This run uses the ASAP7 PDK with modified .lib files. The gates' delay, capacitance and power values were changed, so the results differ from those of the original ASAP7. The other PDK files (.lef, .gds, wire RC) are unchanged.

### config.mk
export PLATFORM = asap7
export DESIGN_NAME = vote_tally_n
export DESIGN_NICKNAME = d
export VERILOG_FILES = /design/src/rtl/vote_pkg.sv /design/src/rtl/vote_tally_n_max_scan.sv /design/src/rtl/vote_tally_n.sv
export SDC_FILE = /design/constraint.sdc
export NUM_CORES = 1
export LEC_CHECK = 0
export BC_NLDM_LIB_FILES = /design/modified/asap7sc7p5t_AO_RVT_FF_nldm_211120.lib /design/modified/asap7sc7p5t_INVBUF_RVT_FF_nldm_220122.lib /design/modified/asap7sc7p5t_OA_RVT_FF_nldm_211120.lib /design/modified/asap7sc7p5t_SIMPLE_RVT_FF_nldm_211120.lib /design/modified/asap7sc7p5t_SEQ_RVT_FF_nldm_220123.lib
export BUFFER_PORTS_ARGS = -buffer_cell BUFx2_ASAP7_75t_R
export CAP_MARGIN = 30
export CELL_PAD_IN_SITES_DETAIL_PLACEMENT = 0
export CELL_PAD_IN_SITES_GLOBAL_PLACEMENT = 1
export CORE_ASPECT_RATIO = 1.1
export CORE_MARGIN = 1
export CORE_UTILIZATION = 51
export CORNER = BC
export CTS_CLUSTER_DIAMETER = 5
export DETAILED_ROUTE_END_ITERATION = 16
export HOLD_SLACK_MARGIN = 3.0
export PLACE_DENSITY = 0.85
export SLEW_MARGIN = 20
export SYNTH_ARGS = -nofsm -noshare
export SYNTH_HDL_FRONTEND = slang
export SYNTH_SLANG_ARGS = --single-unit
### constraint.sdc
# times in ps, capacitances in fF
create_clock -name clk -period 560 [get_ports clk]
set_clock_uncertainty 10 [all_clocks]
set_input_delay 56 -clock clk [delete_from_list [all_inputs] [get_ports clk]]
set_output_delay 56 -clock clk [all_outputs]
set_load 0.5 [all_outputs]
### src/rtl/vote_pkg.sv
// vote_pkg: state encoding, candidate code constants and saturating increment shared by the tallier.
package vote_pkg;
  typedef enum logic [2:0] {IDLE, ARMED, TOTAL, SCAN, CLOSED, CLEAR} vote_state_t;
  localparam int NO_VOTE = 0;
  function automatic logic [31:0] sat_inc(input logic [31:0] value, input int width);
    logic [31:0] m;
    m = (width >= 32) ? '1 : (32'd1 << width) - 32'd1;
    return (value >= m) ? m : value + 32'd1;
  endfunction
endpackage

### src/rtl/vote_tally_n_max_scan.sv
// vote_max_scan: sequential argmax over the tally array, one entry per cycle, lowest index wins ties.
module vote_max_scan import vote_pkg::*; #(
  parameter int N  = 15,
  parameter int W  = 12,
  parameter int IW = 4
) (
  input  logic          clk,
  input  logic          rst,
  input  logic          wipe,
  input  logic          start,
  input  logic [W-1:0]  val,
  output logic [IW-1:0] idx,
  output logic [IW-1:0] winner,
  output logic          tie,
  output logic          done
);
  logic [IW-1:0] idx_q, idx_d, win_q, win_d;
  logic [W-1:0]  max_q, max_d;
  logic          busy_q, busy_d, tie_q, tie_d;
  assign idx    = idx_q;
  assign winner = win_q;
  assign tie    = tie_q;
  always_comb begin
    idx_d  = idx_q;
    win_d  = win_q;
    max_d  = max_q;
    busy_d = busy_q;
    tie_d  = tie_q;
    done   = busy_q && (idx_q == IW'(N));
    if (start) begin
      idx_d  = IW'(1);
      win_d  = IW'(NO_VOTE);
      max_d  = '0;
      tie_d  = 1'b0;
      busy_d = 1'b1;
    end else if (busy_q) begin
      idx_d  = idx_q + IW'(1);
      busy_d = !done;
      if (val > max_q) begin
        max_d = val;
        win_d = idx_q;
        tie_d = 1'b0;
      end else if (val == max_q && max_q != '0) begin
        tie_d = 1'b1;
      end
    end
    if (wipe) begin
      idx_d  = '0;
      win_d  = IW'(NO_VOTE);
      max_d  = '0;
      busy_d = 1'b0;
      tie_d  = 1'b0;
    end
  end
  always_ff @(posedge clk) begin
    if (rst) begin
      idx_q  <= '0;
      win_q  <= '0;
      max_q  <= '0;
      busy_q <= 1'b0;
      tie_q  <= 1'b0;
    end else begin
      idx_q  <= idx_d;
      win_q  <= win_d;
      max_q  <= max_d;
      busy_q <= busy_d;
      tie_q  <= tie_d;
    end
  end
endmodule

### src/rtl/vote_tally_n.sv
// vote_tally_n: saturating per-candidate ballot tallier with sequential winner scan and stepped result readout.
module vote_tally_n import vote_pkg::*; #(
  parameter  int N_CAND = 15,
  parameter  int CNT_W  = 12,
  localparam int IDX_W  = $clog2(N_CAND + 1)
) (
  input  logic             clk,
  input  logic             Power,
  input  logic             Clear,
  input  logic             Close,
  input  logic             Ballot,
  input  logic             Total,
  input  logic             Result,
  input  logic [IDX_W-1:0] IN,
  output logic [CNT_W-1:0] out,
  output logic [IDX_W-1:0] out_idx,
  output logic             out_vld,
  output logic             vote_ack,
  output logic             vote_rej,
  output logic [IDX_W-1:0] winner,
  output logic             tie,
  output logic             closed,
  output logic             ovf
);
  vote_state_t      state_q, state_d;
  logic [CNT_W-1:0] tally_q [N_CAND];
  logic [CNT_W-1:0] tally_d [N_CAND];
  logic [CNT_W-1:0] total_q, total_d, out_q, out_d, scan_val, pick;
  logic [IDX_W-1:0] oidx_q, oidx_d, nidx, scan_idx;
  logic             vld_q, vld_d, ack_q, ack_d, rej_q, rej_d, closed_q, closed_d, ovf_q, ovf_d;
  logic             lock_q, lock_d, res1_q, res2_q, valid, wipe, start, scan_done;
  assign out      = out_q;
  assign out_idx  = oidx_q;
  assign out_vld  = vld_q;
  assign vote_ack = ack_q;
  assign vote_rej = rej_q;
  assign closed   = closed_q;
  assign ovf      = ovf_q;
  assign wipe     = Clear || state_q == CLEAR;
  assign start    = state_q == IDLE && Close && !Clear;
  assign valid    = (IN != IDX_W'(NO_VOTE)) && (int'(IN) <= N_CAND);
  assign nidx     = (oidx_q == IDX_W'(N_CAND)) ? IDX_W'(1) : oidx_q + IDX_W'(1);
  vote_max_scan #(.N(N_CAND), .W(CNT_W), .IW(IDX_W)) u_scan (
    .clk(clk), .rst(Power), .wipe(wipe), .start(start), .val(scan_val),
    .idx(scan_idx), .winner(winner), .tie(tie), .done(scan_done)
  );
  always_comb begin
    state_d  = state_q;
    tally_d  = tally_q;
    total_d  = total_q;
    out_d    = '0;
    oidx_d   = '0;
    vld_d    = 1'b0;
    ack_d    = 1'b0;
    rej_d    = 1'b0;
    closed_d = closed_q;
    ovf_d    = ovf_q;
    lock_d   = lock_q & Ballot;
    scan_val = '0;
    pick     = '0;
    for (int i = 0; i < N_CAND; i++) begin
      if (scan_idx == IDX_W'(i + 1)) scan_val = tally_q[i];
      if (nidx == IDX_W'(i + 1)) pick = tally_q[i];
    end
    case (state_q)
      IDLE:   state_d = Close ? SCAN : (Ballot && !lock_q) ? ARMED : Total ? TOTAL : IDLE;
      ARMED: begin
        if (Close) begin
          state_d = IDLE;
        end else if (valid) begin
          for (int i = 0; i < N_CAND; i++) begin
            if (IN == IDX_W'(i + 1)) begin
              tally_d[i] = CNT_W'(sat_inc(32'(tally_q[i]), CNT_W));
              ovf_d      = ovf_q | (tally_q[i] == '1) | (total_q == '1);
            end
          end
          total_d = CNT_W'(sat_inc(32'(total_q), CNT_W));
          ack_d   = 1'b1;
          lock_d  = 1'b1;
          state_d = IDLE;
        end else begin
          rej_d = IN != IDX_W'(NO_VOTE);
        end
      end
      TOTAL:  state_d = Total ? TOTAL : IDLE;
      SCAN: begin
        state_d  = scan_done ? CLOSED : SCAN;
        closed_d = closed_q | scan_done;
      end
      CLOSED: begin
        out_d  = (res1_q && !res2_q) ? pick : out_q;
        oidx_d = (res1_q && !res2_q) ? nidx : oidx_q;
        vld_d  = vld_q | (res1_q && !res2_q);
      end
      CLEAR:  state_d = Clear ? CLEAR : IDLE;
      default: state_d = IDLE;
    endcase
    if (state_d == TOTAL) begin
      out_d = total_q;
      vld_d = 1'b1;
    end
    // Clear aborts any pending vote or scan and wipes every count and readout
    if (wipe) begin
      tally_d  = '{default: '0};
      total_d  = '0;
      out_d    = '0;
      oidx_d   = '0;
      vld_d    = 1'b0;
      ack_d    = 1'b0;
      rej_d    = 1'b0;
      closed_d = 1'b0;
      ovf_d    = 1'b0;
    end
    if (Clear) state_d = CLEAR;
  end
  always_ff @(posedge clk) begin
    if (Power) begin
      state_q  <= IDLE;
      tally_q  <= '{default: '0};
      total_q  <= '0;
      out_q    <= '0;
      oidx_q   <= '0;
      vld_q    <= 1'b0;
      ack_q    <= 1'b0;
      rej_q    <= 1'b0;
      closed_q <= 1'b0;
      ovf_q    <= 1'b0;
      lock_q   <= 1'b0;
      res1_q   <= 1'b0;
      res2_q   <= 1'b0;
    end else begin
      state_q  <= state_d;
      tally_q  <= tally_d;
      total_q  <= total_d;
      out_q    <= out_d;
      oidx_q   <= oidx_d;
      vld_q    <= vld_d;
      ack_q    <= ack_d;
      rej_q    <= rej_d;
      closed_q <= closed_d;
      ovf_q    <= ovf_d;
      lock_q   <= lock_d;
      res1_q   <= Result;
      res2_q   <= res1_q;
    end
  end
endmodule

### asap7_excerpts/config.mk
# From asap7/config.mk (excerpt)
# The design's config.mk overrides what is set with ?=.
export DONT_USE_CELLS          = *x1p*_ASAP7* *xp*_ASAP7*
export DONT_USE_CELLS          += SDF* ICG*
export PLACE_DENSITY ?= 0.60
export MIN_ROUTING_LAYER       ?= M2
export MIN_CLK_ROUTING_LAYER   ?= M4
export MAX_ROUTING_LAYER       ?= M7
### asap7_excerpts/tech.lef
# From asap7/lef/asap7_tech_1x_201209.lef (excerpt)
LAYER M1
  TYPE ROUTING ;
  DIRECTION VERTICAL ;
  PITCH 0.036 ;
  WIDTH 0.018 ;
END M1
LAYER M2
  TYPE ROUTING ;
  DIRECTION HORIZONTAL ;
  WIDTH 0.018 ;
  PITCH 0.045 0.036 ;
END M2
LAYER M3
  TYPE ROUTING ;
  DIRECTION VERTICAL ;
  PITCH 0.036 ;
  WIDTH 0.018 ;
END M3
LAYER M4
  TYPE ROUTING ;
  DIRECTION HORIZONTAL ;
  PITCH 0.048 ;
  WIDTH 0.024 ;
END M4
LAYER M5
  TYPE ROUTING ;
  DIRECTION VERTICAL ;
  PITCH 0.048 ;
  WIDTH 0.024 ;
END M5
LAYER M6
  TYPE ROUTING ;
  DIRECTION HORIZONTAL ;
  PITCH 0.064 ;
  WIDTH 0.032 ;
END M6
LAYER M7
  TYPE ROUTING ;
  DIRECTION VERTICAL ;
  PITCH 0.064 ;
  WIDTH 0.032 ;
  TYPE ROUTING ;
  DIRECTION VERTICAL ;
END M7
# From asap7/lef/asap7sc7p5t_28_R_1x_220121a.lef (excerpt)
SITE asap7sc7p5t
  CLASS CORE ;
  SIZE 0.054 BY 0.270 ;
END asap7sc7p5t
### asap7_excerpts/setRC.tcl
# From asap7/setRC.tcl (excerpt)
# kohm/um and fF/um, for estimates until the routed wires are extracted.
set_layer_rc -layer M2 -resistance 4.62311E-02 -capacitance 1.84542E-01
set_layer_rc -layer M3 -resistance 3.63251E-02 -capacitance 1.53955E-01
set_layer_rc -layer M4 -resistance 2.03083E-02 -capacitance 1.89434E-01
set_layer_rc -layer M5 -resistance 1.93005E-02 -capacitance 1.71593E-01
set_layer_rc -layer M6 -resistance 1.18619E-02 -capacitance 1.76146E-01
set_layer_rc -layer M7 -resistance 1.25311E-02 -capacitance 1.47030E-01
set_wire_rc -signal -resistance 3.23151E-02 -capacitance 1.73323E-01
set_wire_rc -clock -resistance 5.13971E-02 -capacitance 1.44549E-01
### asap7_excerpts/modified/cells.lib
/* Modified .lib (not the original ASAP7 values) */
/* An excerpt, not the whole library; the values are the modified ones that the flow read. It holds,
   for a selection of cell families, the type with the most instances after synthesis (run 1). Some
   cells of the worst setup path after synthesis (run 1) are included. Delay tables are given for
   some arcs of that path, cut to the rows and columns near its slews and loads. Of an arc's
   conditions, only those that set its delay on the path are kept. The other tables are samples, cut
   to their first index points. Units and nominal conditions, the same in each file, are given once.
   Other cells, attributes and tables are omitted. */
/* /design/modified/asap7sc7p5t_AO_RVT_FF_nldm_211120.lib (modified) */
library (asap7sc7p5t_AO_RVT_FF_nldm_211120) {
  delay_model : table_lookup;
  capacitive_load_unit (1,ff);
  leakage_power_unit : "1pW";
  time_unit : "1ps";
  voltage_unit : "1V";
  nom_voltage : 0.77;
  lu_table_template (delay_template_7x7_x1) {
    variable_1 : input_net_transition;
    variable_2 : total_output_net_capacitance;
  }
  cell (AO21x1_ASAP7_75t_R) {
    area : 0.08748;
    leakage_power () {
      value : 77.0942;
    }
    pin (Y) {
      direction : output;
      function : "(A1 * A2) + (B)";
      max_capacitance : 46.08;
    }
    pin (A1) {
      direction : input;
      capacitance : 0.502206;
    }
    pin (A2) {
      direction : input;
      capacitance : 0.51368;
    }
    pin (B) {
      direction : input;
      capacitance : 0.513915;
    }
  }
  cell (AO221x1_ASAP7_75t_R) {
    area : 0.1458;
    pin (Y) {
      direction : output;
      function : "(A1 * A2) + (B1 * B2) + (C)";
      max_capacitance : 46.08;
      timing () {
        related_pin : "A2";
        timing_sense : positive_unate;
        timing_type : combinational;
        when : "(A1 * !B1 * !B2 * !C)";
        cell_rise (delay_template_7x7_x1) {
          index_1 ("10, 20, 40");
          index_2 ("0.72, 1.44");
          values ( \
            "27.1089, 30.4663", \
            "29.6487, 32.995", \
            "33.9849, 37.3896" \
          );
        }
      }
    }
    pin (A1) {
      direction : input;
      capacitance : 0.424762;
    }
    pin (A2) {
      direction : input;
      capacitance : 0.397072;
    }
    pin (B1) {
      direction : input;
      capacitance : 0.462052;
    }
    pin (B2) {
      direction : input;
      capacitance : 0.435445;
    }
    pin (C) {
      direction : input;
      capacitance : 0.432874;
    }
  }
}
/* /design/modified/asap7sc7p5t_INVBUF_RVT_FF_nldm_220122.lib (modified) */
library (asap7sc7p5t_INVBUF_RVT_FF_nldm_211120) {
  lu_table_template (delay_template_7x7_x1) {
    variable_1 : input_net_transition;
    variable_2 : total_output_net_capacitance;
  }
  cell (BUFx2_ASAP7_75t_R) {
    area : 0.0729;
    leakage_power () {
      value : 76.5412;
    }
    pin (Y) {
      direction : output;
      function : "A";
      max_capacitance : 92.16;
    }
    pin (A) {
      direction : input;
      capacitance : 0.427011;
    }
  }
  cell (BUFx6f_ASAP7_75t_R) {
    area : 0.1458;
    pin (Y) {
      direction : output;
      function : "A";
      max_capacitance : 184.32;
      timing () {
        related_pin : "A";
        timing_sense : positive_unate;
        timing_type : combinational;
        cell_rise (delay_template_7x7_x1) {
          index_1 ("5, 10, 20");
          index_2 ("2.88, 5.76, 11.52, 23.04");
          values ( \
            "12.7447, 14.6813, 18.03, 24.1805", \
            "14.5409, 16.4676, 19.7873, 25.9353", \
            "17.4311, 19.3801, 22.7142, 28.8995" \
          );
        }
      }
    }
    pin (A) {
      direction : input;
      capacitance : 0.986538;
    }
  }
  cell (INVx1_ASAP7_75t_R) {
    area : 0.04374;
    leakage_power () {
      value : 25.1145;
    }
    pin (Y) {
      direction : output;
      function : "!A";
      max_capacitance : 46.08;
      timing () {
        related_pin : "A";
        timing_sense : negative_unate;
        timing_type : combinational;
        cell_rise (delay_template_7x7_x1) {
          index_1 ("5, 10");
          index_2 ("0.72, 1.44");
          values ( \
            "7.20728, 9.94776", \
            "9.2583, 12.2814" \
          );
        }
      }
    }
    pin (A) {
      direction : input;
      capacitance : 0.519624;
    }
  }
}
/* /design/modified/asap7sc7p5t_OA_RVT_FF_nldm_211120.lib (modified) */
library (asap7sc7p5t_OA_RVT_FF_nldm_211120) {
  lu_table_template (delay_template_7x7_x1) {
    variable_1 : input_net_transition;
    variable_2 : total_output_net_capacitance;
  }
  power_lut_template (power_template_7x7_x1) {
    variable_1 : input_transition_time;
    variable_2 : total_output_net_capacitance;
  }
  cell (OA211x2_ASAP7_75t_R) {
    area : 0.11664;
    pin (Y) {
      direction : output;
      function : "(A1 * B * C) + (A2 * B * C)";
      max_capacitance : 92.16;
      timing () {
        related_pin : "B";
        timing_sense : positive_unate;
        timing_type : combinational;
        when : "(A1 * !A2 * C)";
        cell_rise (delay_template_7x7_x1) {
          index_1 ("10, 20");
          index_2 ("1.44, 2.88, 5.76");
          values ( \
            "26.4659, 30.0857, 36.1069", \
            "29.1561, 32.7765, 38.7928" \
          );
        }
      }
    }
    pin (A1) {
      direction : input;
      capacitance : 0.497873;
    }
    pin (A2) {
      direction : input;
      capacitance : 0.524785;
    }
    pin (B) {
      direction : input;
      capacitance : 0.402056;
    }
    pin (C) {
      direction : input;
      capacitance : 0.41148;
    }
  }
  cell (OA21x2_ASAP7_75t_R) {
    area : 0.10206;
    leakage_power () {
      value : 165.75;
    }
    pin (Y) {
      direction : output;
      function : "(A1 * B) + (A2 * B)";
      max_capacitance : 92.16;
      internal_power () {
        related_pin : "B";
        when : "(!A1 * A2)";
        rise_power (power_template_7x7_x1) {
          index_1 ("5, 10");
          index_2 ("1.44, 2.88");
          values ( \
            "0.225522, 0.235959", \
            "0.219394, 0.229138" \
          );
        }
      }
    }
    pin (A1) {
      direction : input;
      capacitance : 0.568888;
    }
    pin (A2) {
      direction : input;
      capacitance : 0.596611;
    }
    pin (B) {
      direction : input;
      capacitance : 0.585415;
    }
  }
}
/* /design/modified/asap7sc7p5t_SIMPLE_RVT_FF_nldm_211120.lib (modified) */
library (asap7sc7p5t_SIMPLE_RVT_FF_nldm_250407) {
  lu_table_template (delay_template_7x7) {
    variable_1 : input_net_transition;
    variable_2 : total_output_net_capacitance;
  }
  power_lut_template (power_template_7x7) {
    variable_1 : input_transition_time;
    variable_2 : total_output_net_capacitance;
  }
  cell (AND2x2_ASAP7_75t_R) {
    area : 0.08748;
    cell_leakage_power : 84.0783;
    leakage_power () {
      value : 84.0783;
    }
    pin (Y) {
      direction : output;
      function : "(A * B)";
      max_capacitance : 92.16;
    }
    pin (A) {
      direction : input;
      capacitance : 0.486353;
    }
    pin (B) {
      direction : input;
      capacitance : 0.496229;
    }
  }
  cell (AND4x1_ASAP7_75t_R) {
    area : 0.10206;
    pin (Y) {
      direction : output;
      function : "(A * B * C * D)";
      max_capacitance : 46.08;
      timing () {
        related_pin : "A";
        timing_sense : positive_unate;
        timing_type : combinational;
        cell_rise (delay_template_7x7) {
          index_1 ("10, 20, 40");
          index_2 ("0.72, 1.44");
          values ( \
            "38.5665, 44.075", \
            "43.5157, 48.9991", \
            "50.7434, 56.3303" \
          );
        }
      }
    }
    pin (A) {
      direction : input;
      capacitance : 0.565527;
    }
    pin (B) {
      direction : input;
      capacitance : 0.527919;
    }
    pin (C) {
      direction : input;
      capacitance : 0.526415;
    }
    pin (D) {
      direction : input;
      capacitance : 0.541848;
    }
  }
  cell (NAND2x1_ASAP7_75t_R) {
    area : 0.08748;
    cell_leakage_power : 102.962;
    leakage_power () {
      value : 102.962;
    }
    pin (Y) {
      direction : output;
      function : "(!A) + (!B)";
      max_capacitance : 46.08;
      timing () {
        related_pin : "B";
        timing_sense : negative_unate;
        timing_type : combinational;
        cell_fall (delay_template_7x7) {
          index_1 ("10, 20, 40");
          index_2 ("0.72, 1.44");
          values ( \
            "8.07898, 10.4609", \
            "9.78441, 12.9463", \
            "11.718, 15.9613" \
          );
        }
      }
    }
    pin (A) {
      direction : input;
      capacitance : 0.971082;
    }
    pin (B) {
      direction : input;
      capacitance : 0.972495;
    }
  }
  cell (NOR2x1_ASAP7_75t_R) {
    area : 0.08748;
    cell_leakage_power : 40.3682;
    leakage_power () {
      value : 40.3682;
    }
    pin (Y) {
      direction : output;
      function : "(!A * !B)";
      max_capacitance : 46.08;
      timing () {
        related_pin : "A";
        timing_sense : negative_unate;
        timing_type : combinational;
        cell_rise (delay_template_7x7) {
          index_1 ("5, 10, 20");
          index_2 ("0.72, 1.44, 2.88");
          values ( \
            "7.82545, 10.0042, 14.2655", \
            "9.23107, 11.4793, 15.762", \
            "11.042, 13.7225, 18.4812" \
          );
        }
      }
    }
    pin (A) {
      direction : input;
      capacitance : 1.05676;
    }
    pin (B) {
      direction : input;
      capacitance : 1.07106;
    }
  }
  cell (OR3x1_ASAP7_75t_R) {
    area : 0.08748;
    cell_leakage_power : 101.929;
    leakage_power () {
      value : 101.929;
    }
    pin (Y) {
      direction : output;
      function : "(A) + (B) + (C)";
      max_capacitance : 46.08;
      internal_power () {
        related_pin : "C";
        rise_power (power_template_7x7) {
          index_1 ("5, 10, 20");
          index_2 ("0.72, 1.44");
          values ( \
            "0.333884, 0.34481", \
            "0.325572, 0.33426", \
            "0.317775, 0.325544" \
          );
        }
      }
    }
    pin (A) {
      direction : input;
      capacitance : 0.653695;
    }
    pin (B) {
      direction : input;
      capacitance : 0.613187;
    }
    pin (C) {
      direction : input;
      capacitance : 0.646268;
    }
  }
  cell (OR3x2_ASAP7_75t_R) {
    area : 0.10206;
    pin (Y) {
      direction : output;
      function : "(A) + (B) + (C)";
      max_capacitance : 92.16;
      timing () {
        related_pin : "C";
        timing_sense : positive_unate;
        timing_type : combinational;
        cell_fall (delay_template_7x7) {
          index_1 ("5, 10");
          index_2 ("2.88, 5.76");
          values ( \
            "36.6517, 42.9707", \
            "37.8445, 44.162" \
          );
        }
      }
    }
    pin (A) {
      direction : input;
      capacitance : 0.654571;
    }
    pin (B) {
      direction : input;
      capacitance : 0.613134;
    }
    pin (C) {
      direction : input;
      capacitance : 0.643408;
    }
  }
  cell (TIELOx1_ASAP7_75t_R) {
    area : 0.04374;
    cell_leakage_power : 1.70049;
    leakage_power () {
      value : 1.70049;
    }
    pin (L) {
      direction : output;
      function : "0";
    }
  }
  cell (XOR2x1_ASAP7_75t_R) {
    area : 0.17496;
    pin (Y) {
      direction : output;
      function : "(A * !B) + (!A * B)";
      max_capacitance : 46.08;
      timing () {
        related_pin : "B";
        timing_sense : positive_unate;
        timing_type : combinational;
        when : "!A";
        cell_rise (delay_template_7x7) {
          index_1 ("20, 40");
          index_2 ("0.72, 1.44, 2.88");
          values ( \
            "19.5423, 21.8841, 26.3043", \
            "22.9545, 25.2781, 29.6678" \
          );
        }
      }
    }
    pin (A) {
      direction : input;
      capacitance : 1.39437;
    }
    pin (B) {
      direction : input;
      capacitance : 1.39147;
    }
  }
  cell (XOR2x2_ASAP7_75t_R) {
    area : 0.16038;
    cell_leakage_power : 156.143;
    leakage_power () {
      value : 156.143;
    }
    pin (Y) {
      direction : output;
      function : "(A * !B) + (!A * B)";
      max_capacitance : 92.16;
    }
    pin (A) {
      direction : input;
      capacitance : 0.816577;
    }
    pin (B) {
      direction : input;
      capacitance : 0.887027;
    }
  }
}
/* /design/modified/asap7sc7p5t_SEQ_RVT_FF_nldm_220123.lib (modified) */
library (asap7sc7p5t_SEQ_RVT_FF_nldm_220123) {
  lu_table_template (delay_template_7x7) {
    variable_1 : input_net_transition;
    variable_2 : total_output_net_capacitance;
  }
  power_lut_template (passive_power_template_7x1) {
    variable_1 : input_transition_time;
  }
  cell (DFFHQNx1_ASAP7_75t_R) {
    area : 0.2916;
    leakage_power () {
      value : 212.484;
    }
    pin (QN) {
      direction : output;
      function : "IQN";
      max_capacitance : 46.08;
      timing () {
        related_pin : "CLK";
        timing_sense : non_unate;
        timing_type : rising_edge;
        cell_fall (delay_template_7x7) {
          index_1 ("5, 10, 20");
          index_2 ("2.88, 5.76");
          values ( \
            "58.1917, 70.5957", \
            "60.333, 72.7356", \
            "64.1269, 76.5335" \
          );
        }
      }
    }
    pin (CLK) {
      direction : input;
      capacitance : 0.495909;
      internal_power () {
        when : "(!D * !QN)";
        fall_power (passive_power_template_7x1) {
          index_1 ("5, 10");
          values ( \
            "1.00731, 0.999183" \
          );
        }
      }
    }
    pin (D) {
      direction : input;
      capacitance : 0.590282;
    }
    ff (IQN,IQNN) {
      clocked_on : "CLK";
      next_state : "!D";
    }
  }
}
Results with the modified .lib:
# Use of the excerpt's cells after synthesis (run 1)
synth_cell_usage:
  columns: ["lib_cell", "n", "area_um2"]
  rows:
  - ["DFFHQNx1", 240, 69.984]
  - ["BUFx2", 185, 13.486]
  - ["OR3x1", 183, 16.009]
  - ["OA21x2", 139, 14.186]
  - ["INVx1", 106, 4.636]
  - ["NAND2x1", 105, 9.185]
  - ["AO21x1", 102, 8.923]
  - ["OA211x2", 99, 11.547]
  - ["AND2x2", 66, 5.774]
  - ["NOR2x1", 66, 5.774]
  - ["XOR2x2", 64, 10.264]
  - ["AND4x1", 18, 1.837]
  - ["AO221x1", 5, 0.729]
  - ["BUFx6f", 4, 0.583]
  - ["XOR2x1", 1, 0.175]
  - ["OR3x2", 1, 0.102]
  - ["TIELOx1", 1, 0.044]
  - ["types not in the excerpt (29)", 484, 57.956]
  - ["all cells", 1869, 231.195]

# Worst setup path after synthesis (run 1), arc by arc
# No wires, ideal clock.
synth_path_start:
  path_kind: "reg2reg"
  launch_clock_arrival_ps: 0.0
synth_arcs:
  columns: ["lib_cell", "arc", "edge_in_out", "input_transition_ps", "fanout", "load_fF", "arc_delay_ps", "t_out_ps"]
  rows:
  - ["DFFHQNx1", "CLK -> QN", "rise -> fall", 0.0, 4, 3.14, 57.2, 57.2]
  - ["BUFx6f", "A -> Y", "fall -> fall", 36.3, 10, 6.77, 25.4, 82.5]
  - ["BUFx6f", "A -> Y", "fall -> fall", 11.6, 10, 5.67, 17.6, 100.1]
  - ["OR3x2", "C -> Y", "fall -> fall", 9.5, 7, 5.60, 43.7, 143.8]
  - ["OA33x2", "A3 -> Y", "fall -> fall", 27.8, 1, 0.40, 40.7, 184.5]
  - ["OA211x2", "C -> Y", "fall -> fall", 12.0, 1, 0.89, 35.6, 220.1]
  - ["AOI22x1", "B1 -> Y", "fall -> rise", 12.4, 4, 3.24, 23.2, 243.2]
  - ["XOR2x1", "B -> Y", "rise -> rise", 36.3, 1, 0.56, 21.8, 265.0]
  - ["AND4x1", "A -> Y", "rise -> rise", 18.0, 1, 0.93, 44.2, 309.2]
  - ["AND5x2", "A -> Y", "rise -> rise", 23.3, 4, 2.15, 52.9, 362.1]
  - ["AO221x1", "A2 -> Y", "rise -> rise", 27.4, 1, 0.40, 29.8, 391.8]
  - ["OA211x2", "B -> Y", "rise -> rise", 10.7, 1, 0.99, 25.5, 417.3]
  - ["BUFx6f", "A -> Y", "rise -> rise", 11.2, 6, 5.91, 16.9, 434.2]
  - ["BUFx6f", "A -> Y", "rise -> rise", 10.6, 10, 6.92, 17.3, 451.5]
  - ["NAND2x1", "B -> Y", "rise -> fall", 11.8, 1, 0.40, 7.3, 458.8]
  - ["OA211x2", "C -> Y", "fall -> fall", 11.8, 1, 0.59, 34.7, 493.5]
synth_path_end:
  t_arrival_ps: 493.5
  required_time_ps: 534.3
  setup_slack_ps: 40.8

Results with the modified .lib:
==> flow_summary.toml, run 1 <==
[pwr]
p_comb_frac = 0.024
p_leak_nw = 218
ir_drop_v = 0.00588
switching_share = 0.158
intPower_w = 0.00196
p_seq_frac = 0.388
pwr_density_cell_mw_per_mm2 = 9330
pwr-share-clk = 0.588
p_sw_w = 0.000368

[drt]
m4WireLength_um = 621
wire_per_inst_um = 3.00
routed-wl-m3_um = 3180
viasPerCell = 8.79
num_vias = 17900
drt_iter0_markers = 444
drtPass1Iterations = 4
antenna_left = 0
route.detailed.drc = 0
wirelength_um = 6120
wl_m2_um = 2010

[floorplan]
die-width_um = 22.3
rows = 82
dieArea_um2 = 543
core_um2 = 448
io_pins = 37
dieHeight_um = 24.3
start_util = 0.516

[final_layout]
postLayoutCellArea_um2 = 249
layout.nets = 1861
diodes = 0
drive_above_1_share = 0.397
areaGrowthSynthToFinish_pct = 7.90

[timing]
setup_tns_ps = 0
maxSlewHeadroom = 0.493
final_max_slew_viol_count = 0
min_period_ps = 552
fmax_mhz = 1810
worst_pin_slew_ps = 162
finalHoldViolCount = 0
rsz0062_at_grt = "no"
final_min_period_over_clock_period = 0.987
setup_violations = 0

[place]
dpl.hpwl_um = 4680
place_congestion = 0.656
io_buffers = 35
place_area_um2 = 233

[critical_path]
end_kind = "flip-flop"
path_buf_inv = 2
reg2reg_to = "u_scan.max_q[3]"
cp-start-kind = "flip-flop"
reg2reg_setup_slack_ps = 8
crit_chain = "BUFx6f, BUFx3, NAND2x1, AND5x1, OR4x1, AO21x1, OR2x2, AND4x1, AND5x2, AO221x1, OA211x2, OR3x1, AND3x2"
critical_path.max_stage_delay_ps = 65
cp.depth = 13
worstPathRequired_ps = 606
r2r_cells = 13
critPathArrivalTime_ps = 598
worstSetupPathType = "flip-flop to flip-flop"
r2r_start = "u_scan.idx[2]"
cp_top_family = "simple AND/OR/NAND/NOR gates"
slowest_stage = "AND5x1"
worst-path-max-fanout = 26

[logic_synthesis]
synth_area_per_cell_um2 = 0.124
yosys_most_used_dff = "DFFHQNx1"
syn-num-nets = 1880
syn_area_um2 = 231
yosysWarnings = 1
yosysSeqAreaShare = 0.303
yosysUniqueCellTypes = 46
synthArstFlopShare = 0
syn_inst = 1869
ys_ff_latch = 240

[worst_hold_path]
worstHoldPathCells = 4
holdCritPathClass = "input port to flip-flop"
min_to = "state_q[0]"
hold_start = "Clear"

[cts]
htree_num_levels = 2
numCtsBuffers = 38
clock-sinks = 240
clk-insertion-delay-late_ps = 75
path_clk_slew_ps = 10
postCtsSetupBuffers = 0
cts_tree = "built"
cts_buffer_depth = 3
cts-root-buf = "BUFx8"

[global_routing]
grt_pass1_wl_um = 9040
grt_max_degree = 51
gr-total-overflow = 0
grt_use_total = 0.133
grt_pass1_vias = 16000

[flow_run]
maxCapViolations = 0

[status]
status = "completed"
## layout make-up
| cell class | count | area (um2) |
|---|---|---|
| Inverter | 108 | 4.77 |
| Timing Repair Buffer | 138 | 12.2 |
| Clock buffer | 46 | 13.1 |
| Tap cell | 164 | 4.78 |
| Sequential cell | 240 | 70.0 |
| Fill cell | 2264 | 199 |
| Multi-Input combinational cell | 1323 | 142 |
| Clock inverter | 22 | 3.03 |
| Tie cell | 1 | 0.0437 |
## layout by cell type, fill, tap and decap left out, types with 43 or more instances in the layout
cell type	count
AO21x1	102
OAI21x1	48
BUFx3	84
NOR2x1	66
OA211x2	99
AND3x1	57
OR3x1	183
OR4x1	106
XOR2x2	64
AND2x2	65
OR2x2	61
NAND2x1	104
BUFx2	43
OA21x2	139
DFFHQNx1	240
INVx1	106
## worst max path at each step
stage | from | to | slack (ps)
after floorplan | u_scan.idx[0] | u_scan.max_q[11] | 41
after global placement | u_scan.idx[0] | u_scan.max_q[6] | 10
after detailed placement | u_scan.idx[0] | u_scan.max_q[6] | 5
after CTS | u_scan.idx[0] | u_scan.max_q[3] | 11
after global routing | u_scan.idx[2] | u_scan.max_q[3] | 0.8
final | u_scan.idx[2] | u_scan.max_q[3] | 8
## cells in the mapped netlist (2+ instances only)
master / instances / area, um2
DFFHQNx1: 240 / 70.0
BUFx2: 185 / 13.5
OR3x1: 183 / 16.0
OA21x2: 139 / 14.2
INVx1: 106 / 4.64
OR4x1: 106 / 10.8
NAND2x1: 105 / 9.19
AO21x1: 102 / 8.92
OA211x2: 99 / 11.5
AND2x2: 66 / 5.77
NOR2x1: 66 / 5.77
XOR2x2: 64 / 10.3
OR2x2: 61 / 5.34
AND3x1: 58 / 5.07
OAI21x1: 48 / 5.60
OA222x2: 37 / 6.47
XNOR2x2: 36 / 5.77
AOI21x1: 27 / 3.15
OA22x2: 23 / 3.35
AND4x1: 18 / 1.84
OR5x1: 16 / 1.87
OAI22x1: 12 / 1.75
AO32x1: 10 / 1.17
AOI211x1: 10 / 1.75
NOR3x1: 8 / 1.28
AO221x1: 5 / 0.729
BUFx3: 5 / 0.437
AND5x1: 4 / 0.467
AOI22x1: 4 / 0.583
BUFx6f: 4 / 0.583
OA33x2: 4 / 0.583
AO22x1: 2 / 0.262
AOI221x1: 2 / 0.408
BUFx4f: 2 / 0.233
## power by group through the flow
stage | Combinational (W) | Clock [W] | Sequential, W
after floorplan | 0.0000478 | 0 | 0.000927
after global placement | 0.0000527 | 0 | 0.000928
after detailed placement | 0.0000531 | 0 | 0.000928
after CTS | 0.0000548 | 0.00137 | 0.000904
after global routing | 0.0000576 | 0.00140 | 0.000902
final | 0.0000555 | 0.00137 | 0.000904
## flip-flops by register name, summed over array words and instances (netlist names)
name           cells
u_scan.winner      4
out_vld            1
ovf                1
total_q           12
res2_q             1
u_scan.idx         4
state_q            3
u_scan.tie         1
u_scan.max_q      12
out               12
vote_ack           1
u_scan.busy_q      1
tally_q          180
lock_q             1
closed             1
res1_q             1
out_idx            4
## worst min-delay path: cells and delay by family
family	cells	cell delay (ps)
AO/OA/AOI/OAI	1	13
buffers and inverters	3	44
## routing by layer
metal / vias up / global-route usage / share of wire
M5: 5 / 0.0469 / 0.050
M6: 0 / 0 / 0.00065
M4: 222 / 0.0342 / 0.10
M1: 6690 / - / -
M7: - / 0 / 0
M3: 1249 / 0.291 / 0.52
M2: 9774 / 0.271 / 0.33
## through the flow
stage | util | hold slack, ps | power (W) | cells | worst slack (ps)
floorplan | - | 37.9 | 0.000974 | 1869 | 40.8
global placement | 0.519 | 39.2 | 0.000981 | 1966 | 10.2
detailed placement | 0.519 | 38.9 | 0.000981 | 1966 | 4.81
CTS | 0.556 | 9.02 | 0.00233 | 2042 | 10.7
global route | 0.556 | 12.7 | 0.00236 | 2042 | 0.751
finish | 0.556 | 14.4 | 0.00233 | 2042 | 7.52
## kinds of logic (layout without fill, tap and decap cells)
| logic type | Yosys count | count (layout) | synth area share |
|---|---|---|---|
| other | 1 | 1 | 0.000189 |
| DFF | 240 | 240 | 0.303 |
| xor gates and xnor gates | 101 | 101 | 0.0701 |
| buffers and inverters | 305 | 314 | 0.0855 |
| AOI/OAI and AO/OA | 527 | 527 | 0.264 |
| and+or+nand+nor | 695 | 695 | 0.277 |
## timing repair
action	CTS	global route
resized for setup	0	3
endpoints found under the setup margin	0	12
hold endpoints to repair	6	0
hold buffers	8	0
(Power assumes the default switching activity.)
==> run 2, diff against run 1 <==
--- a/config.mk
+++ b/config.mk
@@ -12,12 +12,13 @@
 export CELL_PAD_IN_SITES_GLOBAL_PLACEMENT = 1
 export CORE_ASPECT_RATIO = 1.1
 export CORE_MARGIN = 1
-export CORE_UTILIZATION = 51
+export CORE_UTILIZATION = 52
 export CORNER = BC
+export CTS_BUF_LIST = BUFx8_ASAP7_75t_R
 export CTS_CLUSTER_DIAMETER = 5
 export DETAILED_ROUTE_END_ITERATION = 16
 export HOLD_SLACK_MARGIN = 3.0
-export PLACE_DENSITY = 0.85
+export PLACE_DENSITY = 0.86
 export SLEW_MARGIN = 20
 export SYNTH_ARGS = -nofsm -noshare
 export SYNTH_HDL_FRONTEND = slang
Results with the modified .lib:
==> run 2 against run 1 <==
Final area down 3.5%. Maximum frequency up 1.4%. Wire length down 2.4%. Non-clock buffer count down 26. Hold slack worse by 4.5 ps. Clock power down 41%. Global-route usage down 0.13 points. Largest cell class unchanged.
==> flow_summary.toml, run 2 (synthesized netlist as in run 1, its figures left out) <==
[critical_path]
startpoint = "u_scan.idx[1]"
cp_top_family = "simple AND/OR/NAND/NOR gates"
worst-path-max-fanout = 23
r2r_cells = 14
crit_chain = "BUFx6f, BUFx6f, OR3x1, OA222x2, AND4x1, OAI21x1, AND2x2, AOI211x1, AND5x2, OR4x1, OA211x2, BUFx3, NAND2x1, OA211x2"
slowest_stage = "AND5x2"
crit_end = "u_scan.max_q[9]"
critical_path.max_stage_delay_ps = 60
critPathArrivalTime_ps = 592
reg2reg_setup_slack_ps = 15
reg2reg_to = "u_scan.max_q[9]"
worstSetupPathType = "flip-flop to flip-flop"
cp-start-kind = "flip-flop"
worstPathRequired_ps = 607
end_kind = "flip-flop"
path_buf_inv = 3
cp.depth = 14
r2r_start = "u_scan.idx[1]"

[timing]
fmax_mhz = 1840
setup_violations = 0
final_max_slew_viol_count = 0
final_min_period_over_clock_period = 0.973
finalHoldViolCount = 0
min_period_ps = 545
rsz0062_at_grt = "no"
worst_pin_slew_ps = 211
setup_tns_ps = 0
maxSlewHeadroom = 0.341

[floorplan]
rows = 81
core_um2 = 438
start_util = 0.528
io_pins = 37
dieHeight_um = 24.1
die-width_um = 22.1
dieArea_um2 = 533

[cts]
cts-root-buf = "BUFx8"
clock-sinks = 240
clk-insertion-delay-late_ps = 72
path_clk_slew_ps = 11
numCtsBuffers = 42
cts-resized-gates = 0
cts_tree = "built"
cts_buffer_depth = 3
htree_num_levels = 2

[place]
dp_cells = 1941
io_buffers = 35
place_congestion = 0.671
dpl.hpwl_um = 4520

[global_routing]
gr-total-overflow = 0
grt_use_total = 0.132
grt_max_degree = 51
grt_pass1_vias = 15700
grt_pass1_wl_um = 8790

[drt]
route.detailed.drc = 0
viasPerCell = 8.88
wirelength_um = 5970
num_vias = 17900
wire_per_inst_um = 2.97
antenna_left = 0
drtPass1Iterations = 4
drt_iter0_markers = 480

[final_layout]
drive_above_1_share = 0.382
top_register = "tally_q"
largest_reg_flops = 180
areaGrowthSynthToFinish_pct = 4.07
finish.utilization = 0.549
layout_commonest_cell = "DFFHQNx1"
mostFrequentLayoutCells = "DFFHQNx1, OR3x1, OA21x2"
fillers = 2263
layout.nets = 1839
diodes = 0
final_cells = 2014

[status]
status = "completed"

[flow_run]
maxCapViolations = 0

[pwr]
ir_drop_v = 0.00317
pwr_density_cell_mw_per_mm2 = 7300
p_leak_nw = 209

[worst_hold_path]
holdCritPathClass = "input port to flip-flop"
## run 2: cell count changes in the layout (fill, tap and decap cells not counted), sizes merged
cell	previous run	this run
CKINVDC	3	2
INV	127	132
BUF	184	154
## run 2: worst min-delay path: stages
cell and delay (ps):
BUFx2 12, BUFx2 13, AND2x2 24
## run 2: what timing repair did
item,CTS,global route
setup endpoints to repair,0,0
hold buffers,5,0
setup buffers,0,0
hold endpoints to repair,6,0
## run 2: final cells by class
class / count / area [um2] / share of cell area
inverters: 108 / 4.77 / 0.0198
repair buffers: 112 / 9.91 / 0.0412
tie cells: 1 / 0.0437 / 0.000182
well taps: 162 / 4.72 / 0.0196
clock buffers: 42 / 7.35 / 0.0305
clock inverters: 26 / 2.43 / 0.0101
multi-input cells: 1323 / 141 / 0.588
flip-flops and latches: 240 / 70.0 / 0.291
## run 2: per-layer routing
metal | part of all wire | wire length, um | up-vias | track usage
M1 | - | - | 6641 | -
M6 | 0 | 0 | 0 | 0
M5 | 0.053 | 319 | 0 | 0.0491
M4 | 0.10 | 611 | 208 | 0.0300
M2 | 0.33 | 1990 | 9779 | 0.279
M3 | 0.51 | 3050 | 1263 | 0.280
M7 | 0 | 0 | - | 0
## run 2: power breakdown
part           switching, W  total (W)  internal [W]
combinational     0.0000338  0.0000554     0.0000215
clock              0.000262   0.000802      0.000540
sequential       0.00000217   0.000900      0.000898
total              0.000298    0.00176       0.00146
## run 2: how the worst min path moves through the flow
| stage | start | to | cells after the start |
|---|---|---|---|
| floorplan | closed | closed | 1 |
| global placement | closed | closed | 1 |
| detailed placement | closed | closed | 1 |
| CTS | Result | res1_q | 3 |
| global route | Result | res1_q | 3 |
| finish | Result | res1_q | 3 |
## run 2: per-stage QoR
step / setup slack, ps / hold WS, ps / instance area, um2 / total power (W)
detailed placement: 21.6 / 41.2 / 230 / 0.000981
floorplan: 40.8 / 37.9 / 231 / 0.000974
CTS: 25.5 / 5.44 / 241 / 0.00176
global placement: 23.5 / 39.7 / 230 / 0.000981
finish: 15.3 / 9.86 / 241 / 0.00176
global route: 2.61 / 5.32 / 241 / 0.00179
==> run 3, diff against run 2 <==
--- a/config.mk
+++ b/config.mk
@@ -12,13 +12,13 @@
 export CELL_PAD_IN_SITES_GLOBAL_PLACEMENT = 1
 export CORE_ASPECT_RATIO = 1.1
 export CORE_MARGIN = 1
-export CORE_UTILIZATION = 52
+export CORE_UTILIZATION = 56
 export CORNER = BC
 export CTS_BUF_LIST = BUFx8_ASAP7_75t_R
 export CTS_CLUSTER_DIAMETER = 5
 export DETAILED_ROUTE_END_ITERATION = 16
 export HOLD_SLACK_MARGIN = 3.0
-export PLACE_DENSITY = 0.86
+export PLACE_DENSITY = 0.92
 export SLEW_MARGIN = 20
 export SYNTH_ARGS = -nofsm -noshare
 export SYNTH_HDL_FRONTEND = slang
==> constraint.sdc (replaced) <==
# times in ps, capacitances in fF
create_clock -name clk -period 670 [get_ports clk]
set_clock_uncertainty 10 [all_clocks]
set_input_delay 134 -clock clk [delete_from_list [all_inputs] [get_ports clk]]
set_output_delay 134 -clock clk [all_outputs]
set_load 0.5 [all_outputs]
Results with the modified .lib:
==> run 3 against run 2 <==
Final area down 2.3%. Non-clock buffer count down 56. First-iteration DRC count up 3.5%. Sequential share of layout area up 0.69 points. Sequential power down 16%. Utilization up 2.8 points. Maximum frequency down 15%. Flip-flop and latch count unchanged. Largest power group unchanged.
==> flow_summary.toml, run 3 (synthesized netlist as in run 1, its figures left out) <==
[critical_path]
end_kind = "flip-flop"
critical_path.max_stage_delay_ps = 70
critPathArrivalTime_ps = 683
cp_top_family = "simple AND/OR/NAND/NOR gates"
worst-path-max-fanout = 48
r2r_cells = 13
path_buf_inv = 1
reg2reg_to = "u_scan.max_q[3]"
worstSetupPathType = "flip-flop to flip-flop"
slowest_stage = "OA211x2"
cp.depth = 13
crit_chain = "BUFx6f, NAND2x1, OR3x1, OA211x2, AO21x1, AO21x1, AOI211x1, AND4x1, AND5x2, AO221x1, OA211x2, OR3x1, AND3x2"
r2r_start = "u_scan.idx[0]"
worstPathRequired_ps = 713
reg2reg_setup_slack_ps = 30
cp-start-kind = "flip-flop"

[global_routing]
grt_max_degree = 56
gr-total-overflow = 0
grt_pass1_vias = 15400
grt_pass1_wl_um = 8510
grt_use_total = 0.136

[drt]
wirelength_um = 5760
routed-wl-m3_um = 2920
m4WireLength_um = 655
wire_per_inst_um = 2.94
num_vias = 17700
antenna_left = 0
viasPerCell = 9.06
drt_iter0_markers = 497
drtPass1Iterations = 4
route.detailed.drc = 0
wl_m2_um = 1900

[floorplan]
start_util = 0.568
die-width_um = 21.4
core_um2 = 407
rows = 78
dieArea_um2 = 498
dieHeight_um = 23.3
io_pins = 37

[cts]
htree_num_levels = 2
clock-sinks = 240
cts_tree = "built"
postCtsSetupBuffers = 0
cts-resized-gates = 0
numCtsBuffers = 41
cts-root-buf = "BUFx8"
cts_buffer_depth = 3
cts_hold_buffers = 0
clk-insertion-delay-late_ps = 72
path_clk_slew_ps = 11

[timing]
final_min_period_over_clock_period = 0.955
rsz0062_at_grt = "no"
finalHoldViolCount = 0
min_period_ps = 640
worst_pin_slew_ps = 196
fmax_mhz = 1560
setup_tns_ps = 0
final_max_slew_viol_count = 0
maxSlewHeadroom = 0.388
setup_violations = 0

[final_layout]
top_register = "tally_q"
areaGrowthSynthToFinish_pct = 1.66
layout_commonest_cell = "DFFHQNx1"
diodes = 0
mostFrequentLayoutCells = "DFFHQNx1, OR3x1, OA21x2"
postLayoutCellArea_um2 = 235
drive_above_1_share = 0.364
layout.nets = 1782
largest_reg_flops = 180

[pwr]
p_sw_w = 0.000251
ir_drop_v = 0.00246
p_comb_frac = 0.029
p_total_w = 0.00146
p_seq_frac = 0.516
intPower_w = 0.00121
p_leak_nw = 201
switching_share = 0.172
pwr-share-clk = 0.455
pwr_density_cell_mw_per_mm2 = 6200

[place]
io_buffers = 35
dpl.hpwl_um = 4330
place_area_um2 = 225
place_congestion = 0.663

[worst_hold_path]
worstHoldPathCells = 1
min_to = "closed"
hold_start = "closed"
holdCritPathClass = "flip-flop to flip-flop"

[flow_run]
maxCapViolations = 0

[status]
status = "completed"
==> run 3: worst max-delay path by stage <==
stage | start | to | slack [ps]
after floorplan | Close | tally_q[82] | 130
after global placement | u_scan.idx[1] | u_scan.max_q[3] | 64
after detailed placement | u_scan.idx[1] | u_scan.max_q[3] | 55
after CTS | u_scan.idx[1] | u_scan.max_q[3] | 52
after global routing | u_scan.idx[1] | u_scan.max_q[3] | 31
final | u_scan.idx[0] | u_scan.max_q[3] | 30
==> run 3: layout make-up <==
class,count,area [um2]
inverters,108,4.77
clock inverters,33,2.45
well taps,156,4.55
multi-input cells,1323,141
fillers,2090,172
tie cells,1,0.0437
clock buffers,41,7.17
flip-flops and latches,240,70.0
repair buffers,56,4.68
==> run 3: power by group through the flow <==
stage	clock (W)	combinational (W)	sequential, W
after floorplan	0	0.0000400	0.000774
after global placement	0	0.0000420	0.000776
after detailed placement	0	0.0000422	0.000776
after CTS	0.000664	0.0000423	0.000753
after global routing	0.000685	0.0000444	0.000752
final	0.000663	0.0000427	0.000752
==> run 3: metal layers <==
layer  track usage  up-vias  part of all wire
M1               -     6535                 -
M2           0.291     9631              0.33
M3           0.287     1366              0.51
M4          0.0335      205              0.11
M5          0.0498        7             0.049
M6               0        0            0.0017
M7               0        -                 0
==> run 3: per-stage QoR <==
step / util / worst slack (ps) / instances / hold WS [ps]
5_1_grt: 0.577 / 30.6 / 1958 / 42.5
2_1_floorplan: - / 130 / 1869 / 37.9
6_report: 0.577 / 30.2 / 1958 / 40.4
3_3_place_gp: 0.554 / 64.0 / 1884 / 39.6
3_5_place_dp: 0.554 / 54.8 / 1884 / 40.3
4_1_cts: 0.577 / 51.8 / 1958 / 40.9
